### config.mk
export PLATFORM = ihp-sg13g2
export DESIGN_NAME = zc_square_gen
export DESIGN_NICKNAME = d
export VERILOG_FILES = /design/src/rtl/zc_square_gen.sv
export SDC_FILE = /design/constraint.sdc
export NUM_CORES = 1
export LEC_CHECK = 0
export BUFFER_PORTS_ARGS = -buffer_cell sg13g2_buf_2
export CORE_MARGIN = 20
export CORE_UTILIZATION = 45
export CTS_CLUSTER_DIAMETER = 60
export CTS_CLUSTER_SIZE = 5
export DETAILED_ROUTE_END_ITERATION = 16
export GPL_TIMING_DRIVEN = 0
export PLACE_DENSITY = 0.62
export SLEW_MARGIN = 15
export SYNTH_ARGS = -nofsm -noshare
export SYNTH_HDL_FRONTEND = slang
export SYNTH_SLANG_ARGS = --single-unit
### constraint.sdc
create_clock -name clk -period 3.7 [get_ports clk]
set_clock_uncertainty 0.1 [all_clocks]
set_input_delay 0.555 -clock clk [delete_from_list [all_inputs] [get_ports clk]]
set_output_delay 0.555 -clock clk [all_outputs]
set_load 0.02 [all_outputs]
### src/rtl/zc_square_gen.sv
// Sine-to-square converter: windowed DC-offset estimate, hysteretic crossing
// detector with holdoff, three square-wave modes, period measurement and lock flag.
module zc_square_gen #(
    parameter int DATA_W   = 29,
    parameter int WIN_LOG2 = 10,
    parameter int CNT_W    = 32,
    parameter int HOLDOFF  = 4
) (
    input  logic                     clk,
    input  logic                     rst,
    input  logic                     en,
    input  logic signed [DATA_W-1:0] din,
    input  logic                     din_valid,
    input  logic        [DATA_W-2:0] hyst,
    input  logic        [1:0]        mode,
    output logic                     square_out,
    output logic        [CNT_W-1:0]  period,
    output logic                     period_valid,
    output logic signed [DATA_W-1:0] mean_out,
    output logic                     mean_valid,
    output logic                     locked
);

    localparam int ACC_W = DATA_W + WIN_LOG2;
    localparam int CMP_W = DATA_W + 2;
    localparam int HO_W  = (HOLDOFF > 0) ? $clog2(HOLDOFF + 1) : 1;
    localparam logic [CNT_W-1:0] CNT_MAX = '1;

    // ST_ARM: a fresh mean exists; the next valid sample picks the starting side.
    typedef enum logic [1:0] {ST_ACQ, ST_ARM, ST_LOW, ST_HIGH} state_t;

    state_t state, state_nxt;

    logic signed [ACC_W-1:0]  acc, acc_sum;
    logic        [WIN_LOG2-1:0] win_cnt;
    logic                     win_last;
    logic        [CNT_W-1:0]  cnt, cnt_inc;
    logic        [HO_W-1:0]   holdoff_cnt;
    logic                     have_ref;
    logic signed [CMP_W-1:0]  din_x, mean_x, hyst_x, thr_hi, thr_lo;
    logic                     armed, rise_x, fall_x, square_nxt;

    assign acc_sum  = acc + ACC_W'(din);
    assign win_last = &win_cnt;
    assign cnt_inc  = (cnt == CNT_MAX) ? cnt : cnt + CNT_W'(1);

    // Thresholds are two bits wider than the sample so mean +/- hyst never wraps.
    assign din_x  = CMP_W'(din);
    assign mean_x = CMP_W'(mean_out);
    assign hyst_x = signed'({3'b000, hyst});
    assign thr_hi = mean_x + hyst_x;
    assign thr_lo = mean_x - hyst_x;
    assign armed  = en && din_valid && (holdoff_cnt == '0);

    // NOTE: sequential state uses non-blocking assignments so every register
    // samples the pre-edge values of the others.
    always_ff @(posedge clk or negedge rst) begin
        if (!rst) state <= ST_ACQ;
        else      state <= state_nxt;
    end

    // NOTE: each combinational output gets a default first so no latch is inferred.
    always_comb begin
        state_nxt = state;
        if (!en) begin
            state_nxt = ST_ACQ;
        end else if (din_valid) begin
            case (state)
                ST_ACQ:  if (win_last) state_nxt = ST_ARM;
                ST_ARM:  state_nxt = (din_x > mean_x) ? ST_HIGH : ST_LOW;
                ST_LOW:  if (armed && (din_x > thr_hi)) state_nxt = ST_HIGH;
                ST_HIGH: if (armed && (din_x < thr_lo)) state_nxt = ST_LOW;
                default: state_nxt = ST_ACQ;
            endcase
        end
    end

    always_comb begin
        rise_x     = armed && (state == ST_LOW)  && (din_x > thr_hi);
        fall_x     = armed && (state == ST_HIGH) && (din_x < thr_lo);
        square_nxt = square_out;
        if (en && din_valid && (state == ST_ARM)) begin
            // Toggle modes start from the current level; comparator mode follows the side.
            if ((mode == 2'b00) || (mode == 2'b11)) square_nxt = (din_x > mean_x);
        end else if (rise_x) begin
            square_nxt = ((mode == 2'b01) || (mode == 2'b10)) ? ~square_out : 1'b1;
        end else if (fall_x) begin
            case (mode)
                2'b01:   square_nxt = square_out;
                2'b10:   square_nxt = ~square_out;
                default: square_nxt = 1'b0;
            endcase
        end
    end

    always_ff @(posedge clk or negedge rst) begin
        if (!rst) begin
            acc          <= '0;
            win_cnt      <= '0;
            cnt          <= '0;
            holdoff_cnt  <= '0;
            have_ref     <= 1'b0;
            square_out   <= 1'b0;
            period       <= '0;
            period_valid <= 1'b0;
            mean_out     <= '0;
            mean_valid   <= 1'b0;
            locked       <= 1'b0;
        end else begin
            mean_valid   <= 1'b0;
            period_valid <= 1'b0;
            if (!en) begin
                acc         <= '0;
                win_cnt     <= '0;
                cnt         <= '0;
                holdoff_cnt <= '0;
                have_ref    <= 1'b0;
                square_out  <= 1'b0;
                locked      <= 1'b0;
            end else if (din_valid) begin
                win_cnt <= win_cnt + WIN_LOG2'(1);
                if (win_last) begin
                    mean_out   <= DATA_W'(acc_sum >>> WIN_LOG2);
                    mean_valid <= 1'b1;
                    acc        <= '0;
                end else begin
                    acc <= acc_sum;
                end

                if (holdoff_cnt != '0)    holdoff_cnt <= holdoff_cnt - HO_W'(1);
                else if (rise_x || fall_x) holdoff_cnt <= HO_W'(HOLDOFF);

                square_out <= square_nxt;

                if (rise_x) begin
                    cnt      <= '0;
                    have_ref <= 1'b1;
                    // The first rise after acquisition only establishes the reference.
                    if (have_ref) begin
                        period       <= cnt_inc;
                        period_valid <= 1'b1;
                        locked       <= (cnt != CNT_MAX);
                    end
                end else begin
                    cnt <= cnt_inc;
                    if (cnt_inc == CNT_MAX) locked <= 1'b0;
                end
            end
        end
    end

endmodule

# Word level (Yosys, flattened, before mapping)
# Index checks and enable logic that the tools add are counted.
[word_totals]
reg_bits = 152
latch_bits = 0
ramBits = 0
mem_bits_ro = 0
out_inout_bits = 65
elab_cells = 109
n_memories = 0
[classes]
addsub = 6
n_mul = 0
div = 0
n_lt_le_gt_ge = 3
n_eq_ne = 20
shift = 0
n_mux = 43
n_bitwise = 1
n_reduce_logical = 24
[op_table]
columns = ["op", "n"]
rows = [
  ["2-to-1 mux 32 bit", 4],
  ["2-to-1 mux 39 bit", 3],
  ["== test 32 bit (second input constant)", 2],
  ["adder 39 x 29 -> 39 bit", 1],
  ["adder 32 x 1 -> 32 bit (second input constant)", 1],
  ["!= test 32 bit (second input constant)", 1],
  ["adder 29 x 29 -> 30 bit", 1],
  ["greater-than comparator 29 x 30 -> 1 bit", 1],
  ["< comparator 29 x 30 -> 1 bit", 1],
  ["subtractor 29 x 29 -> 30 bit", 1],
  ["greater-than comparator 29 bit", 1],
  ["2-to-1 mux 1 bit", 23],
  ["2-to-1 mux 10 bit", 2],
  ["2-to-1 mux 3 bit", 4],
  ["!= test 3 bit (second input constant)", 4],
  ["AND reduction 12 bit", 1],
  ["AND reduction 4 bit", 3],
  ["adder 10 x 1 -> 10 bit (second input constant)", 1],
  ["2-to-1 mux 2 bit", 5],
  ["AND reduction 10 bit", 1],
  ["logical AND 1 bit", 9],
  ["== test 2 bit (second input constant)", 4],
  ["case mux 2 bit (4 select lines)", 1],
  ["!= test 3 x 1 -> 1 bit (second input constant)", 2],
  ["14 further kinds", 20],
]

# Depth between registers and ports, before layout
# Gate-level depths: netlist (run 1).
[logic_depth]
ltp_word = 9
depth_mapped = 27

# Worst setup path before layout (run 1)
# No wires, ideal clock.
[synth_timing]
kind = "input port to flip-flop"
startpoint = "in hyst[9]"
endpoint = "reg period[16]"
setup_time_ps = 122
arrival_time_ps = 3201
required_ps = 3478
setup_slack_ps = 277
stages = 25
n_path_buf = 9
path_cell_list = "buf_8 > nand2b_1 > buf_2 > a221oi_1 > buf_4 > and3_2 > nand3_1 > buf_4 > and4_1 > buf_4 > nor3_1 > mux2_1 > or4_1 > a221oi_1 > nand3_1 > nor3_2 > o21ai_1 > buf_4 > nor3_2 > o21ai_1 > buf_4 > nor2_2 > buf_8 > buf_16 > mux2_1"
[synth_between]
elab_chain_cells = 4
[synth_rtl]
columns = ["element", "line_no", "source"]
rows = [
  ["start: declaration", "14", "input logic [DATA_W-2:0] hyst,"],
  ["adder 29 x 29 -> 30 bit", "51", "assign thr_hi = mean_x + hyst_x;"],
  ["greater-than comparator 29 x 30 -> 1 bit", "79", "rise_x = armed && (state == ST_LOW) && (din_x > thr_hi);"],
  ["logical AND 1 bit", "79", ""],
  ["AND reduction 4 bit (no source line)", "n/a", ""],
  ["end signal: assignment", "140", "period <= cnt_inc;"],
  ["end: declaration", "17", "output logic [CNT_W-1:0] period,"],
]
# Every way passes these cells.
# A chain may end at the register's enable or synchronous reset.

# Worst setup path after layout (run 1)
[layout_timing]
startpoint = "in hyst[10]"
endpoint = "reg period[13]"
# Same word-level chain as after synthesis.

==> results of run 1 <==
==> cell usage in the layout, fill, tap and decap left out, types with 96 or more instances in the layout <==
master and n:
inv_1 135, buf_1 370, buf_2 171, nand2_1 246, a21oi_1 156, nand3_1 96
xnor2_1 120, o21ai_1 334, nor2_1 238, dfrbpq_1 148
==> worst register-to-register path: cells and delay by family, from the launching register on <==
kind	cells	stage delay, ns
AOI/OAI and AO/OA	6	0.70
buffers and inverters	11	1.28
DFF	1	0.19
muxes	2	0.38
and+or+nand+nor	7	0.90
==> through the flow <==
stage	TNS, ns	setup WS [ns]	instance area (um^2)	total power [mW]	cells
finish	-0.185	-0.0321	35200	5.20	2892
global route	-5.29	-0.156	35200	5.38	2892
CTS	0	0.00341	34400	5.17	2847
detailed placement	-55.76	-1.05	32500	3.25	2772
global placement	-11.02	-0.391	31400	3.21	2627
floorplan	0	0.277	30800	2.98	2556
==> sequential cells by signal, indices dropped and copies added (netlist names) <==
| name | cells |
|---|---|
| acc | 39 |
| cnt | 32 |
| have_ref | 1 |
| holdoff_cnt | 3 |
| locked | 1 |
| mean_out | 29 |
| mean_valid | 1 |
| period | 32 |
| period_valid | 1 |
| square_out | 1 |
| state | 2 |
| win_cnt | 10 |
==> how the worst max path moves through the flow <==
stage,startpoint,endpoint,slack [ns],depth (start not counted)
3_3_place_gp,hyst[3],square_out$_DFFE_PN0P_,-0.39,17
5_1_grt,mean_out[9]$_DFFE_PN0P_,period[0]$_DFFE_PN0P_,-0.16,27
3_5_place_dp,hyst[6],cnt[26]$_DFFE_PN0P_,-1.05,25
4_1_cts,mean_out[12]$_DFFE_PN0P_,period[0]$_DFFE_PN0P_,0.003,26
2_1_floorplan,hyst[9],period[16]$_DFFE_PN0P_,0.28,25
6_report,hyst[10],period[13]$_DFFE_PN0P_,-0.03,23
==> layer usage <==
metal | track usage | vias to the layer above | routed length [um]
Metal4 | 0.00676 | 2 | 5920
Metal1 | - | 9449 | -
Metal3 | 0.198 | 792 | 39400
Metal5 | 0 | - | 22
Metal2 | 0.300 | 9242 | 42800
==> repair_timing <==
action                                  4_1_cts  5_1_grt
endpoints found under the setup margin       70       66
pin swaps                                    30       34
resized for setup                            32       73
setup buffers                                18       47
==> power by group <==
part | total [mW] | internal (mW) | switching [mW]
clock network | 1.93 | 1.29 | 0.634
logic | 0.956 | 0.359 | 0.597
registers | 2.32 | 2.31 | 0.0134
total | 5.20 | 3.96 | 1.24
==> cells by family (layout without fill, tap and decap cells) <==
logic type | after synthesis | count (layout) | share of synthesized area
compound gates | 674 | 674 | 0.221
buf+inv | 466 | 802 | 0.130
flops | 152 | 152 | 0.242
mux | 45 | 45 | 0.0265
simple gates | 1056 | 1056 | 0.303
xor+xnor | 163 | 163 | 0.0769
==> layout make-up <==
type / count / share of cell area
Timing Repair Buffer: 281 / 0.0754
Multi-Input combinational cell: 1938 / 0.555
Inverter: 131 / 0.0205
Buffer: 333 / 0.0932
Clock buffer: 49 / 0.0428
Clock inverter: 8 / 0.00124
Sequential cell: 152 / 0.212
==> qor.yml, run 1 <==
required_ns: 3.87
ctsHoldBuffers: 0
grt_pass1_vias: 18548
worstPathArrival_ns: 3.90
vias: 19485
slew_viol_final: 0
cts_sinks: 152
gp_congestion: 0.513
violations: "max-fanout violations, negative setup slack"
clockBufferDepth: 3
routed_via_density: 6.74
dp_hpwl_mm: 71.4
fp.dieArea_um2: 90900
start_util: 0.459
hp-class: "flip-flop to flip-flop"
finalHoldViolCount: 0
num_tap_cells: 0
antenna-diode-count: 0
synth_top_area_cell: "dfrbpq_1"
final_nets: 2949
fanout_violations: 1
clockRootBuffer: "buf_8"
cp_cell_sequence: "buf_4 > buf_1 > xor2_1 > and3_2 > and3_2 > buf_8 > nor4_2 > or4_1 > mux2_1 > or4_1 > a221oi_1 > buf_1 > nand3_1 > nor3_2 > o21ai_1 > buf_4 > nor3_2 > o21ai_1 > buf_4 > nor2_2 > buf_8 > buf_1 > mux2_1"
die_x_um: 302
yosysTopAreaCellShare: 0.242
whs_path_depth: 1
die_h_um: 302
layout-drive-gt1-share: 0.121
cp_num_buf_inv: 8
synth.distinct_cells: 38
synth.avg_cell_area_um2: 12.0
antenna_found_initial: 0
netlist_area_um2: 30800
synth_area_leaders: "dfrbpq_1, o21ai_1, nand2_1, nor2_1, xnor2_1"
clk_pin_slew_ns: 0.03
fill_cells: 4127
synth_cells: 2556
holdPathEnd: "acc[38]$_DFFE_PN0P_"
clk_latency_ns: 0.40
port_buffers: 71
grt.overflow.total: 0
cts_tree: "done"
path_class: "primary input to flip-flop"
max_freq_mhz: 268
r2r_slack_ns: 0.04
setup_violations: 15
drc: 0
rsz0062_at_grt: "yes"
grt_max_degree: 17
crit_path_top_delay_cell: "xor2_1"
start_kind: "primary input"
p_per_area_nw_per_um2: 148
ys_seq_elements: 152
min-delay-start: "acc[38]$_DFFE_PN0P_"
post-route-util: 0.524
layout_min_cycle_time_ns: 3.73
regToRegStartpoint: "mean_out[9]$_DFFE_PN0P_"
numCtsBuffers: 49
placementRows: 68
leakage_nw: 2160
io_pins: 128
syn-num-nets: 2619
endpoint_kind: "flip-flop"
multi_input_comb_area_um2: 19500
first_pass_iters: 5
seq_area_um2: 7450
rr_endpoint: "period[13]$_DFFE_PN0P_"
drtIter0Drc: 1375
crit_path_max_incr_delay_ns: 0.33
path_max_fanout: 8
hold_ws_ns: 0.205
area_growth_pct: 14.2
ys_top_cells_by_count: "o21ai_1, nand2_1, nor2_1"
reg2reg_depth: 26
slew_headroom: 0.799
worst_pin_slew_ns: 0.503
wl_per_cell_um: 30.5
htree_num_levels: 5
vdd_drop_max_mv: 6.88
critical-path-top-delay-family: "simple AND/OR/NAND/NOR gates"
fin_crit_sh: 1.01
drv_cap: 0
grt_usage: 0.123
yosysMostFrequentCell: "o21ai_1"
yosysWarnings: 1
synth-main-ff-cell: "dfrbpq_1"
layout_setup_ws_ns: -0.0321
grt_pass1_wl_mm: 130
status: "complete, but fails checks"
ys_seq_area_frac: 0.242
drt.antenna.violating_nets: 0
wl_mm: 88.2
design.core.area_um2: 67100
(Power assumes the default switching activity.)
==> run 2: changes to the inputs <==
==> constraint.sdc (replaced) <==
create_clock -name clk -period 4.5 [get_ports clk]
set_clock_uncertainty 0.1 [all_clocks]
set_input_delay 0.675 -clock clk [delete_from_list [all_inputs] [get_ports clk]]
set_output_delay 0.675 -clock clk [all_outputs]
set_load 0.02 [all_outputs]
==> run 2 against run 1 <==
The run ends with max-fanout violations unresolved. Sequential share of layout area up 0.63 points. Critical endpoint is now square_out$_DFFE_PN0P_. Worst hold slack worse by 0.00062 ns. Sequential power fell by 18%. First-iteration DRC count shrank 2.9%.
==> qor.yml, run 2 (same netlist as run 1, synthesis figures left out) <==
p_switching_mw: 1.02  # -18%
vdd_drop_max_mv: 5.65  # -18%
clockRootBuffer: "buf_8"
worst_pin_slew_ns: 0.554  # +0.0506 ns
final_nets: 2892  # -1.9%
combPwrFrac: 0.179  # -0.005
placed_cells: 2772  # unchanged
path_class: "primary input to flip-flop"
start_util: 0.459  # unchanged
hold_ws_ns: 0.205  # -0.000623 ns
die_h_um: 302  # unchanged
finalNonFillerCells: 2835  # -2.0%
grt_max_degree: 17  # unchanged
drv_cap: 0  # unchanged
grt_pass1_wl_mm: 129  # -0.54%
grt.overflow.total: 0  # unchanged
violations: "max-fanout violations"
seq_area_um2: 7450  # about the same
largest_reg_flops: 39  # unchanged
wl_per_cell_um: 30.6  # +0.38%
largest-register: "acc"
status: "complete, but fails checks"
slew_viol_final: 0  # unchanged
slew_headroom: 0.779  # -0.0202
dp_hpwl_mm: 71.4  # unchanged
gp_congestion: 0.513  # unchanged
design.core.area_um2: 67100  # unchanged
worstPathArrival_ns: 4.41  # +0.51 ns
largest_registers: "acc (39), cnt (32), period (32)"
required_ns: 4.66  # +0.79 ns
fin_crit_sh: 0.946
fp.dieArea_um2: 90900  # unchanged
clockBufferDepth: 3  # unchanged
fill_cells: 4171  # +1.1%
swShare: 0.239  # -0.000469
post_dp_cell_area_um2: 32500  # unchanged
fanout_violations: 1  # unchanged
layout_min_cycle_time_ns: 4.26
layout-drive-gt1-share: 0.0988  # -0.0223
p_per_area_nw_per_um2: 125  # -16%
grt_usage: 0.123  # -0.000661
endpoint_kind: "flip-flop"
setup_tns_ns: 0  # +0.185 ns
clkPwrFrac: 0.372  # +0.002
drt.antenna.violating_nets: 0  # unchanged
path_max_fanout: 8  # unchanged
drtIter0Drc: 1335  # -2.9%
leakage_nw: 2210  # +2.1%
hp-class: "flip-flop to flip-flop"
first_pass_iters: 5  # unchanged
cts_tree: "done"
start_kind: "primary input"
finalHoldViolCount: 0  # unchanged
layout_common_cells: "buf_1, o21ai_1, nand2_1"
routed_via_density: 6.76  # +0.36%
ctsHoldBuffers: 0  # unchanged
grt_pass1_vias: 18460  # -0.47%
clk_pin_slew_ns: 0.03  # about the same
layout_commonest_cell: "buf_1"
placementRows: 68  # unchanged
multi_input_comb_area_um2: 19300  # -0.82%
drc: 0  # unchanged
io_pins: 128  # unchanged
internal_power_mw: 3.24  # -18%
post-route-cell-area_um2: 34100  # -3.0%
htree_num_levels: 5  # unchanged
max_freq_mhz: 235
vias: 19169  # -1.6%
port_buffers: 71  # unchanged
antenna-diode-count: 0  # unchanged
setup_violations: 0  # -15
pwr-share-seq: 0.448  # +0.002
numCtsBuffers: 49  # unchanged
die_x_um: 302  # unchanged
cts_sinks: 152  # unchanged
num_tap_cells: 0  # unchanged
wl_mm: 86.8  # -1.6%
clk_latency_ns: 0.40  # about the same
area_growth_pct: 10.8
antenna_found_initial: 0  # unchanged
-- run 2: routing by layer --
layer	vias to the layer above	track usage	routed length, um
Metal4	2	0.00808	5980
Metal2	9047	0.296	41800
Metal1	9333	-	-
Metal5	-	0	9
Metal3	787	0.197	39000
-- run 2: power by group through the flow --
stage | combinational [mW] | clock (mW) | sequential (mW)
after floorplan | 0.528 | 0 | 1.92
after global placement | 0.705 | 0 | 1.93
after detailed placement | 0.748 | 0 | 1.92
after CTS | 0.753 | 1.59 | 1.91
after global routing | 0.836 | 1.65 | 1.91
final | 0.763 | 1.59 | 1.91
-- run 2: timing repair --
action,in CTS,in global routing
resized for setup,1,7
setup buffers,0,6
endpoints found under the hold margin,0,0
endpoints found under the setup margin,1,47
pin swaps,0,3
-- run 2: cell type report --
type	count	share of cell area
multi-input combinational	1938	0.567
clock buffer	49	0.0441
sequential	152	0.218
timing repair buffer	222	0.0516
inverter	131	0.0210
buffer	335	0.0964
clock inverter	8	0.00128
-- run 2: final timing paths --
kind | from | to | slack (ns) | cells after the start
min | acc[38]$_DFFE_PN0P_ | acc[38]$_DFFE_PN0P_ | 0.20 | 1
min in group asynchronous | rst | mean_out[15]$_DFFE_PN0P_ | 0.77 | 2
max reg2reg | mean_out[1]$_DFFE_PN0P_ | cnt[26]$_DFFE_PN0P_ | 0.33 | 30
min reg2reg | acc[38]$_DFFE_PN0P_ | acc[38]$_DFFE_PN0P_ | 0.20 | 1
max in group asynchronous | rst | mean_out[16]$_DFFE_PN0P_ | 2.68 | 5
max | hyst[0] | square_out$_DFFE_PN0P_ | 0.24 | 23
-- run 2: per-stage QoR --
step           utilization  power, mW  worst slack [ns]
2_1_floorplan            -       2.45             0.957
3_3_place_gp         0.468       2.64             0.289
3_5_place_dp         0.484       2.67            -0.369
4_1_cts              0.507       4.25             0.103
5_1_grt              0.508       4.40          -0.00534
6_report             0.508       4.26             0.243
-- run 2: worst max-delay path, stage by stage --
cell      delay (ns)
buf_2           0.06
buf_4           0.09
buf_1           0.15
nor2b_1         0.14
buf_2           0.11
and3_1          0.12
buf_2           0.10
or3_1           0.10
buf_4           0.10
buf_1           0.22
a21oi_1         0.24
nor3_2          0.21
xnor2_1         0.14
a221oi_1        0.27
and4_1          0.23
o21ai_1         0.13
nand4_1         0.09
nand4_1         0.31
a221oi_1        0.25
o21ai_1         0.25
a21o_1          0.17
nand3_1         0.05
mux2_1          0.17
==> run 3: changes to the inputs <==
--- a/config.mk
+++ b/config.mk
@@ -6,7 +6,7 @@
 export NUM_CORES = 1
 export LEC_CHECK = 0
 export BUFFER_PORTS_ARGS = -buffer_cell sg13g2_buf_2
-export CORE_MARGIN = 20
+export CORE_MARGIN = 25
 export CORE_UTILIZATION = 45
 export CTS_CLUSTER_DIAMETER = 60
 export CTS_CLUSTER_SIZE = 5
==> run 3 against run 2 <==
The flow still finishes with violations (max-fanout violations). Combinational power about the same. Total power is 0.34% lower. Critical path type unchanged. Highest routed layer unchanged. Sequential power about the same. Non-clock buffer count decreased by 2. Setup slack improved by 0.032 ns. Largest power group unchanged. Sequential cell count is the same.
==> qor.yml, run 3 (same netlist as run 1, synthesis figures left out) <==
status: "complete, but fails checks"
violations: "max-fanout violations"
routed_via_density: 6.79  # +0.38%
vias: 19228  # +0.31%
cts_tree: "done"
start_kind: "primary input"
dr_wl_metal3_mm: 39.4  # +1.0%
vdd_drop_max_mv: 3.69  # -35%
clockBufferDepth: 3  # unchanged
layout_commonest_cell: "buf_1"
setup_tns_ns: 0  # unchanged
fp.dieArea_um2: 97000  # +6.7%
largest_registers: "acc (39), cnt (32), period (32)"
hold_ws_ns: 0.207  # +0.00224 ns
gp_congestion: 0.511  # -0.35%
worst_pin_slew_ns: 0.542  # -0.0120 ns
cp_common_cell: "buf_2"
layout_min_cycle_time_ns: 4.23  # -0.0316 ns
start_util: 0.459  # +0.000844
total_power_mw: 4.24  # -0.34%
grt.overflow.total: 0  # unchanged
design.core.area_um2: 67000  # -0.18%
clockRootBuffer: "buf_8"
die_h_um: 312  # +3.3%
dp_hpwl_mm: 72.1  # +1.0%
final_nets: 2890  # -0.069%
first_pass_iters: 5  # unchanged
area_growth_pct: 10.7  # about the same
htree_num_levels: 5  # unchanged
slew_viol_final: 0  # unchanged
crit_path_top_delay_cell: "a221oi_1"
clk_latency_ns: 0.38  # -0.02 ns
layout-drive-gt1-share: 0.0988  # about the same
p_per_area_nw_per_um2: 124  # -0.28%
endpoint_kind: "flip-flop"
fanout_violations: 1  # unchanged
port_buffers: 71  # unchanged
fin_crit_sh: 0.939  # -0.00703
grt_max_degree: 17  # unchanged
preCtsSetupSlack_ns: -0.279  # +0.0900 ns
drv_cap: 0  # unchanged
finalHoldViolCount: 0  # unchanged
grt_pass1_vias: 18440  # -0.11%
wl_mm: 87.6  # +0.89%
path_max_fanout: 8  # unchanged
clk_pin_slew_ns: 0.03  # about the same
metal2_length_mm: 41.5  # -0.57%
crit_path_max_incr_delay_ns: 0.30  # about the same
required_ns: 4.66  # about the same
wl_per_cell_um: 30.9  # +0.96%
grt_usage: 0.115  # -0.00827
io_pins: 128  # unchanged
wl_metal4_mm: 6.37  # +6.7%
worstPathArrival_ns: 4.38  # -0.03 ns
drt.antenna.violating_nets: 0  # unchanged
placementRows: 68  # unchanged
die_x_um: 312  # +3.3%
cp_cell_sequence: "buf_2 > buf_4 > buf_1 > nor2b_1 > buf_2 > and3_1 > buf_2 > or3_1 > buf_4 > buf_1 > a21oi_1 > nor3_2 > xnor2_1 > a221oi_1 > and4_1 > o21ai_1 > nand4_1 > nand4_1 > a221oi_1 > o21ai_1 > a21o_1 > nand3_1 > mux2_1"
cts_sinks: 152  # unchanged
critical-path-top-delay-family: "compound AO/OA/AOI/OAI gates"
max_freq_mhz: 237  # +0.75%
antenna_found_initial: 0  # unchanged
ctsHoldBuffers: 0  # unchanged
largest_reg_flops: 39  # unchanged
rsz0062_at_grt: "no"
drtIter0Drc: 1661  # +24%
num_tap_cells: 0  # unchanged
antenna-diode-count: 0  # unchanged
drc: 0  # unchanged
hp-class: "flip-flop to flip-flop"
numCtsBuffers: 49  # unchanged
layout_common_cells: "buf_1, o21ai_1, nand2_1"
setup_violations: 0  # unchanged
largest-register: "acc"
cp_num_buf_inv: 7  # unchanged
grt_pass1_wl_mm: 130  # +0.37%
post-route-util: 0.509  # +0.000638
layout_setup_ws_ns: 0.275  # +0.0316 ns
slew_headroom: 0.784  # +0.00480
leakage_nw: 2220  # +0.29%
path_class: "primary input to flip-flop"
## run 3: through the flow
stage / cells / cell area (um^2)
finish: 2833 / 34100
global route: 2833 / 34100
CTS: 2829 / 34000
detailed placement: 2772 / 32500
global placement: 2627 / 31400
floorplan: 2556 / 30800
## run 3: what timing repair did
| action | CTS | global route |
|---|---|---|
| setup buffers | 0 | 4 |
| gates resized for setup | 0 | 9 |
| setup endpoints to repair | 0 | 47 |
## run 3: layer usage
metal / GRT usage / part of all wire
Metal2: 0.273 / 0.47
Metal3: 0.186 / 0.45
Metal4: 0.00803 / 0.073
Metal5: 0.000316 / 0.0025
## run 3: worst register-to-register path: cells and delay by family (launching register included)
| kind | cells | stage delay, ns |
|---|---|---|
| buf+inv | 12 | 1.41 |
| flops | 1 | 0.23 |
| simple gates | 10 | 1.34 |
| mux | 2 | 0.35 |
| compound gates | 4 | 0.59 |
## run 3: area by class of cell
class	count	area, um^2
fill	4116	32900
multi-input combinational	1938	19300
sequential	152	7450
buffer	335	3290
timing repair buffer	220	1740
clock buffer	49	1500
inverter	131	715
clock inverter	8	43.5
## run 3: worst paths after layout
kind | startpoint | endpoint | slack (ns) | cells past startpoint
setup / recovery | hyst[0] | square_out$_DFFE_PN0P_ | 0.27 | 23
hold / removal | holdoff_cnt[0]$_DFFE_PN0P_ | holdoff_cnt[0]$_DFFE_PN0P_ | 0.21 | 2
setup reg to reg | mean_out[1]$_DFFE_PN0P_ | period[28]$_DFFE_PN0P_ | 0.36 | 28
hold reg to reg | holdoff_cnt[0]$_DFFE_PN0P_ | holdoff_cnt[0]$_DFFE_PN0P_ | 0.21 | 2
max in group asynchronous | rst | mean_out[28]$_DFFE_PN0P_ | 2.70 | 6
min in group asynchronous | rst | cnt[9]$_DFFE_PN0P_ | 0.82 | 3
## run 3: power by group
group          total [mW]  internal, mW  switching [mW]
Sequential           1.91          1.90          0.0107
Combinational       0.765         0.280           0.484
Clock                1.57          1.06           0.508
Total                4.24          3.24            1.00
